<file path="src/rtl/rename_pkg.sv">
// Shared types for the rename-stage free-list controller:
// architectural constants, controller states and the in-flight entry.
package rename_pkg;

  localparam int ARCH_REGS = 32;
  localparam int ARCH_W    = 5;
  localparam int PRF_W     = 7;

  typedef enum logic [1:0] {
    INIT,
    RUN,
    WALK
  } state_t;

  // One uncommitted allocation at the default physical width.
  typedef struct packed {
    logic [ARCH_W-1:0] rd;
    logic [PRF_W-1:0]  prd;
    logic [PRF_W-1:0]  old_prd;
  } inflight_ent_t;

endpackage

</file>
<file path="src/rtl/rename_inflight_buf.sv">
// Circular in-flight buffer: push/pop-youngest at the tail, pop-oldest
// at the head. Ports: clock, reset_n, push, head_pop, tail_pop, data, count.
module rename_inflight_buf #(
  parameter int DEPTH = 16,
  parameter int WIDTH = 19
) (
  input  logic                     clock,
  input  logic                     reset_n,
  input  logic                     push,
  input  logic [WIDTH-1:0]         push_data,
  input  logic                     head_pop,
  input  logic                     tail_pop,
  output logic [WIDTH-1:0]         head_data,
  output logic [WIDTH-1:0]         tail_data,
  output logic [$clog2(DEPTH):0]   count
);

  localparam int AW = $clog2(DEPTH);
  localparam int CW = AW + 1;

  logic [WIDTH-1:0] mem [DEPTH];
  logic [AW-1:0]    head;
  logic [AW-1:0]    tail;

  // tail points at the next free slot; the youngest entry sits just below.
  assign head_data = mem[head];
  assign tail_data = mem[tail - AW'(1)];

  always_ff @(posedge clock) begin
    if (push) begin
      mem[tail] <= push_data;
    end
  end

  always_ff @(posedge clock) begin
    if (!reset_n) begin
      head  <= '0;
      tail  <= '0;
      count <= '0;
    end else begin
      head  <= head + AW'(head_pop);
      tail  <= tail + AW'(push) - AW'(tail_pop);
      count <= count + CW'(push)
             - CW'(head_pop) - CW'(tail_pop);
    end
  end

endmodule

</file>
<file path="src/rtl/reg_rename_ctrl.sv">
// Rename controller: owns the RAT, allocates from the free list, frees on
// commit and walks back uncommitted allocations on flush. Ports: ren_*, cmt_*, fl_*.
module reg_rename_ctrl
  import rename_pkg::*;
#(
  parameter int REG_FILE_ADDR_WIDTH = PRF_W,
  parameter int INFLIGHT_DEPTH      = 16
) (
  input  logic                                  clock,
  input  logic                                  reset_n,
  input  logic                                  ren_valid,
  output logic                                  ren_ready,
  input  logic [4:0]                            ren_rd,
  input  logic [4:0]                            ren_rs1,
  input  logic [4:0]                            ren_rs2,
  input  logic                                  ren_has_rd,
  output logic [REG_FILE_ADDR_WIDTH-1:0]        ren_prs1,
  output logic [REG_FILE_ADDR_WIDTH-1:0]        ren_prs2,
  output logic [REG_FILE_ADDR_WIDTH-1:0]        ren_prd,
  output logic [REG_FILE_ADDR_WIDTH-1:0]        ren_old_prd,
  input  logic                                  cmt_valid,
  output logic                                  cmt_ready,
  input  logic                                  flush,
  output logic                                  busy,
  output logic [$clog2(INFLIGHT_DEPTH):0]       inflight_count,
  output logic                                  fl_take,
  input  logic [REG_FILE_ADDR_WIDTH-1:0]        fl_free_reg,
  input  logic                                  fl_empty,
  output logic                                  fl_freed,
  output logic [REG_FILE_ADDR_WIDTH-1:0]        fl_freed_reg
);

  localparam int W  = REG_FILE_ADDR_WIDTH;
  localparam int D  = INFLIGHT_DEPTH;
  localparam int CW = $clog2(D) + 1;
  localparam int EW = ARCH_W + 2 * W;

  typedef struct packed {
    logic [ARCH_W-1:0] rd;
    logic [W-1:0]      prd;
    logic [W-1:0]      old_prd;
  } ent_t;

  state_t         state;
  logic [W-1:0]   rat [ARCH_REGS];
  ent_t           push_ent;
  ent_t           head_ent;
  ent_t           tail_ent;
  logic [CW-1:0]  count;
  logic           run;
  logic           walk;
  logic           alloc;
  logic           ren_fire;
  logic           cmt_fire;
  logic           push;

  // Gating on reset_n keeps every output quiet while reset is held.
  assign run   = reset_n && (state == RUN);
  assign walk  = reset_n && (state == WALK);
  assign alloc = ren_has_rd && (ren_rd != '0);

  assign ren_ready = run && !flush
                  && (!alloc || (!fl_empty && count < CW'(D)));
  assign ren_fire  = ren_valid && ren_ready;
  assign push      = ren_fire && alloc;

  assign cmt_ready = run && (count != '0);
  assign cmt_fire  = cmt_valid && cmt_ready;

  assign ren_prs1 = (run && ren_rs1 != '0) ? rat[ren_rs1] : '0;
  assign ren_prs2 = (run && ren_rs2 != '0) ? rat[ren_rs2] : '0;
  assign ren_old_prd = run ? rat[ren_rd] : '0;
  assign ren_prd  = (run && alloc) ? fl_free_reg : '0;
  assign fl_take  = push;

  assign busy           = !reset_n || (state != RUN);
  assign inflight_count = reset_n ? count : '0;

  // Commit (RUN) and walk (WALK) are exclusive by state.
  assign fl_freed = cmt_fire || walk;

  always_comb begin
    fl_freed_reg = '0;
    unique case (1'b1)
      cmt_fire: fl_freed_reg = head_ent.old_prd;
      walk:     fl_freed_reg = tail_ent.prd;
      default:  fl_freed_reg = '0;
    endcase
  end

  assign push_ent = '{
    rd:      ren_rd,
    prd:     fl_free_reg,
    old_prd: rat[ren_rd]
  };

  rename_inflight_buf #(
    .DEPTH (D),
    .WIDTH (EW)
  ) u_buf (
    .clock     (clock),
    .reset_n   (reset_n),
    .push      (push),
    .push_data (push_ent),
    .head_pop  (cmt_fire),
    .tail_pop  (walk),
    .head_data (head_ent),
    .tail_data (tail_ent),
    .count     (count)
  );

  always_ff @(posedge clock) begin
    if (!reset_n) begin
      state <= INIT;
      for (int i = 0; i < ARCH_REGS; i++) begin
        rat[i] <= W'(i);
      end
    end else begin
      unique case (state)
        INIT: state <= RUN;
        RUN: begin
          if (push) begin
            rat[ren_rd] <= fl_free_reg;
          end
          // A same-cycle commit retires before the walk is sized.
          if (flush && (count - CW'(cmt_fire)) != '0) begin
            state <= WALK;
          end
        end
        WALK: begin
          rat[tail_ent.rd] <= tail_ent.old_prd;
          if (count == CW'(1)) begin
            state <= RUN;
          end
        end
        default: state <= INIT;
      endcase
    end
  end

endmodule

</file>
<file path="config.mk">
export PLATFORM = ihp-sg13g2
export DESIGN_NAME = reg_rename_ctrl
export DESIGN_NICKNAME = d
export VERILOG_FILES = /design/src/rtl/rename_pkg.sv /design/src/rtl/rename_inflight_buf.sv /design/src/rtl/reg_rename_ctrl.sv
export SDC_FILE = /design/constraint.sdc
export NUM_CORES = 1
export LEC_CHECK = 0
export BUFFER_PORTS_ARGS = -buffer_cell sg13g2_buf_2
export CAP_MARGIN = 20
export CORE_MARGIN = 25
export CORE_UTILIZATION = 63
export DETAILED_ROUTE_END_ITERATION = 12
export PLACE_DENSITY = 0.94
export SLEW_MARGIN = 20
export SYNTH_ARGS = -nofsm -noshare
export SYNTH_HDL_FRONTEND = slang
export SYNTH_SLANG_ARGS = --single-unit
</file>
<file path="constraint.sdc">
create_clock -name clock -period 2.1 [get_ports clock]
set_input_delay 0.21 -clock clock [delete_from_list [all_inputs] [get_ports clock]]
set_output_delay 0.21 -clock clock [all_outputs]
set_load 0.02 [all_outputs]
</file>
==> flow_summary.yaml, run 1 <==
outcome:
  status: "finished with violations"
  failed_checks: "max-fanout violations, negative setup slack"
worst_setup_path:
  cp_cell_sequence: "nor2_2 > xnor2_1 > buf_2 > mux2_1 > a221oi_1 > buf_2 > buf_1 > nand2_2 > buf_1 > nor2_2 > nand2b_1 > buf_8 > mux2_1"
  crit_slowest_cell: "a221oi_1"
  reg2reg_from: "u_buf.tail[1]"
  r2r_cells: 13
  timing.critical_path.fanout_max: 8
  critPathMaxStageDelay_ns: 0.25
  crit_start: "u_buf.tail[1]"
  arrival_ns: 2.44
  crit_type: "flop to flop"
  worst_r2r_endpoint: "rat[10][4]"
  cp-endpoint: "rat[10][4]"
  end_kind: "flop"
  critPathRequiredTime_ns: 2.33
  path_buf_inv: 5
  start_kind: "flop"
  critPathTopFamily: "buffers and inverters"
  r2r_setup_slack_ns: -0.12
  crit_cells: 13
layout:
  drive_gt1_frac: 0.133
  final_cell_mix: "tiehi (543), dfrbpq_1 (540), mux2_1 (524), buf_1 (285), mux4_1 (269)"
  diodes: 0
  utilization: 0.773
  layout_commonest_cell: "tiehi"
  final_net_count: 3436
  num-fill-cells: 2841
  area_growth_pct: 21.5
logic_synthesis:
  yosysWarnings: 1
  synth_compound_area_frac: 0.0428
  synthTopCellsByArea: "dfrbpq_1 (47%), mux4_1 (18%), mux2_1 (17%)"
  synth_ff_type: "dfrbpq_1"
  ys_types: 35
  synthSimpleGateAreaFrac: 0.0872
  synth_seq_cells: 543
  yosysTopAreaCell: "dfrbpq_1"
  synthMuxAreaShare: 0.346
  synth_top_area_share: 0.466
  synth_xor_area_frac: 0.00432
  synthCells: 2510
  synthesis.area_um2: 57100
  synth-seq-area-share: 0.466
  syn_avg_cell_area_um2: 22.8
  synth_comb_area_leader: "multiplexers"
floorplanning:
  core_um2: 89700
  n_tap_cell: 0
  io_pins: 74
  die_area_um2: 123000
  initial_core_util: 0.637
  die_h_um: 351
  die_w_um: 351
  rows: 79
timing:
  worst_slack_ns: -0.117
  rsz0062_at_grt: "true"
  drv_slew: 0
  drv_fanout: 1
  max_freq_ghz: 0.451
  period_share: 1.06
  hold_viol: 0
  fin_worst_skew_ns: 0.0298
  tightest_slew_ns: 0.379
  slew_headroom: 0.849
  layout_min_cycle_time_ns: 2.22
  setup_viol: 144
job:
  maxCapViolations: 0
drt:
  post_drt_wl_per_cell_um: 47.1
  drtIter0Drc: 3304
  postRouteAntennaNets: 0
  detail_route.first_pass.iterations: 5
  via_per_inst: 7.86
  drc: 0
  wirelength_um: 161000
  via_count: 26900
clock_network:
  insertion_delay_ns: 0.36
  cts_tree: "built"
  clockRootBuffer: "buf_16"
  h-tree-depth: 4
  cts_buffer_depth: 3
  clk_pin_slew_ns: 0.03
  clock-sinks: 543
  cts_made_buffers: 85
placed_design:
  dp_hpwl_um: 99700
  place_congestion: 0.575
  port_buffers: 73
  place_ws_ns: -0.133
pwr:
  ir_drop_uv: 5490
  finalPower_uw: 25800
  power_leakage_uw: 1.93
  p_per_area_nw_per_um2: 372
global_routing:
  gr-total-overflow: 0
  grt_max_degree: 17
  grt_usage: 0.157
  grt_pass1_vias: 25100
  grt_pass1_wl_um: 217000
  antenna_found_initial: 0
hold_path:
  min_path_type: "input port to flop"
repair_timing:
item                       4_1_cts  5_1_grt
pin swaps                       14       26
hold buffers                     0        2
resized for setup               83       99
setup endpoints to repair      227      259
hold endpoints to repair         0        5
setup buffers                   27       46
kinds of logic after synthesis:
logic type	Yosys count
flops	543
simple gates	572
compound gates	242
other cells	1
xor+xnor	17
mux	794
buf+inv	341
cell usage after synthesis, types with 6 or more instances:
library cell and count:
nand3b_1 6, buf_8 8, a21oi_1 62, a22oi_1 46
a221oi_1 27, nor2b_1 49, buf_1 175, nand2_1 101
dfrbpq_1 543, o21ai_1 102, and2_1 175, buf_2 89
inv_1 21, nor3_1 14, nor2_1 73, mux2_1 525
or2_1 19, xor2_1 6, nand4_1 10, nand3_1 11
buf_4 47, nand2b_1 95, mux4_1 269, xnor2_1 11
through the flow:
step	hold WS (ns)	instances	instance area [µm²]	setup TNS, ns
4_1_cts	0.00915	3372	68200	-0.0387
2_1_floorplan	0.262	3052	61100	0
6_report	0.132	3418	69400	-5.59
5_1_grt	0.0784	3418	69400	-28.46
3_3_place_gp	0.272	3247	63100	-0.421
3_5_place_dp	0.282	3247	63100	-4.50
sequential cells by signal, indices dropped and copies added, names as in the netlist:
register     count
rat            224
u_buf.count      5
state            2
u_buf.mem      304
u_buf.tail       4
u_buf.head       4
metal layers:
layer | vias up | global-route usage | wire length (µm)
Metal3 | 2657 | 0.211 | 59600
Metal4 | 84 | 0.0398 | 24600
Metal2 | 13000 | 0.398 | 76100
Metal5 | - | 0.000917 | 758
Metal1 | 11100 | - | -
power breakdown:
part	switching, µW	total (µW)	internal [µW]
registers	64.4	14000	13900
logic	900	1670	773
clock network	3470	10200	6710
final cells by class:
type	count	area, µm²	share of cell area
tie cells	543	3940	0.0568
repair buffers	587	6660	0.0960
flip-flops and latches	543	26600	0.383
multi-input cells	1625	27600	0.398
clock inverters	1	5.44	0.0000784
clock buffers	97	4400	0.0634
inverters	22	127	0.00183
how the worst min path moves through the flow:
| stage | startpoint | end | slack (ns) | cells past startpoint |
|---|---|---|---|---|
| floorplan | u_buf.mem[13][14] | u_buf.mem[13][14] | 0.26 | 2 |
| global placement | u_buf.mem[8][14] | u_buf.mem[8][14] | 0.27 | 2 |
| detailed placement | u_buf.mem[6][14] | u_buf.mem[6][14] | 0.28 | 2 |
| CTS | fl_free_reg[5] | u_buf.mem[2][12] | 0.009 | 2 |
| global route | fl_free_reg[4] | u_buf.mem[11][11] | 0.08 | 2 |
| finish | fl_free_reg[4] | u_buf.mem[11][11] | 0.13 | 2 |
Power figures use the tool's default switching activity.
==> run 2, diff against run 1 <==
Clock period 2.1 ns to 2.51 ns, I/O delays scaled along.
==> run 2 against run 1 <==
Against the previous run:
- the flow finishes with violations (max-fanout violations)
- setup slack improved by 0.15 ns
- total power is 17% lower
- flip-flop and latch count unchanged
- sequential power down 16%
- critical path type is now flop to output port
==> flow_summary.yaml, run 2 (same netlist as run 1, synthesis figures left out) <==
clock_network:
  cts_made_buffers: 85
  clockRootBuffer: "buf_16"
  h-tree-depth: 4
  cts_hold_buffers: 0
  clk_pin_slew_ns: 0.03
  insertion_delay_ns: 0.33
  cts_buffer_depth: 3
  clock-sinks: 543
  cts_tree: "built"
timing:
  holdWs_ns: 0.177
  drv_slew: 0
  fin_worst_skew_ns: 0.0141
  slew_headroom: 0.796
  layout_min_cycle_time_ns: 2.48
  period_share: 0.986
  setup_tns_ns: 0
  drv_fanout: 1
  setup_viol: 0
  tightest_slew_ns: 0.512
  hold_viol: 0
  rsz0062_at_grt: "true"
  max_freq_ghz: 0.404
global_routing:
  grt_usage: 0.146
  grt_pass1_vias: 24400
  gr-total-overflow: 0
  antenna_found_initial: 0
  grt_max_degree: 17
  grt_pass1_wl_um: 205000
worst_setup_path:
  end_kind: "output port"
  start_kind: "flop"
  arrival_ns: 2.22
  timing.critical_path.fanout_max: 8
  critPathRequiredTime_ns: 2.26
  crit_type: "flop to output port"
layout:
  area_growth_pct: 16.2
  num-fill-cells: 3100
  diodes: 0
  largest_register: "u_buf.mem"
  drive_gt1_frac: 0.0868
  reg.largest.list: "u_buf.mem (304), rat (224), u_buf.count (5)"
  largest_register_ff_count: 304
  utilization: 0.740
  final_cell_mix: "tiehi (543), dfrbpq_1 (542), mux2_1 (525), buf_1 (283), mux4_1 (269)"
  layout_commonest_cell: "tiehi"
  final_net_count: 3303
floorplanning:
  die_w_um: 351
  core_um2: 89700
  die_area_um2: 123000
  io_pins: 74
  rows: 79
  n_tap_cell: 0
  die_h_um: 351
  initial_core_util: 0.637
drt:
  drtIter0Drc: 2603
  wl_metal3_um: 54700
  postRouteAntennaNets: 0
  drc: 0
  wl_metal4_um: 17700
  post_drt_wl_per_cell_um: 43.0
  via_count: 25000
  top_layer_used: "Metal5"
  detail_route.first_pass.iterations: 5
  wirelength_um: 141000
  via_per_inst: 7.62
  wirelength_metal2_um: 67800
placed_design:
  dp_hpwl_um: 99100
  place_congestion: 0.592
  port_buffers: 73
pwr:
  ir_drop_uv: 12000
  p_per_area_nw_per_um2: 322
  finalPower_uw: 21300
  power_leakage_uw: 2.03
hold_path:
  min_path_type: "input port to flop"
outcome:
  failed_checks: "max-fanout violations"
  status: "finished with violations"
job:
  maxCapViolations: 0
==> run 2: worst max-delay path, stage by stage (launching register included) <==
cell      delay [ns]
dfrbpq_1        0.26
buf_4           0.21
buf_4           0.18
buf_2           0.19
buf_4           0.20
mux4_1          0.26
mux4_1          0.24
a22oi_1         0.17
inv_1           0.07
buf_2           0.10
==> run 2: worst paths after layout <==
kind                     startpoint                end  slack (ns)  depth (start not counted)
hold reg to reg   u_buf.mem[12][14]  u_buf.mem[12][14]        0.30                          2
hold / removal              reset_n           state[1]        0.18                          2
setup / recovery      u_buf.tail[1]    fl_freed_reg[1]        0.03                          9
setup reg to reg      u_buf.tail[1]         rat[31][1]        0.07                         13
==> run 2: per-stage QoR <==
stage / area (µm²) / setup slack, ns / cells
2_1_floorplan: 61100 / 0.620 / 3052
3_3_place_gp: 61900 / 0.121 / 3184
3_5_place_dp: 61900 / 0.0514 / 3184
4_1_cts: 66300 / 0.000283 / 3282
5_1_grt: 66400 / -0.0920 / 3285
6_report: 66400 / 0.0341 / 3285
==> run 2: power by group <==
part	total, µW	switching, µW	internal, µW
clock network	8410	2800	5610
logic	1240	677	565
registers	11700	47.1	11600
==> run 2: timing repair <==
item | in CTS | in global routing
setup endpoints to repair | 9 | 151
setup buffers | 0 | 3
pin swaps | 0 | 2
gates resized for setup | 16 | 12
==> run 2: area by class of cell <==
type / instances / area [µm²] / share of cell area
Timing Repair Buffer: 454 / 3830 / 0.0578
Multi-Input combinational cell: 1625 / 27500 / 0.414
Sequential cell: 543 / 26600 / 0.401
Tie cell: 543 / 3940 / 0.0594
Inverter: 22 / 122 / 0.00183
Clock inverter: 1 / 5.44 / 0.0000820
Clock buffer: 97 / 4400 / 0.0663
==> run 2: per-layer routing <==
metal,track usage,vias to the layer above
Metal1,-,10800
Metal5,0.00286,-
Metal3,0.201,2035
Metal4,0.0310,61
Metal2,0.370,12100
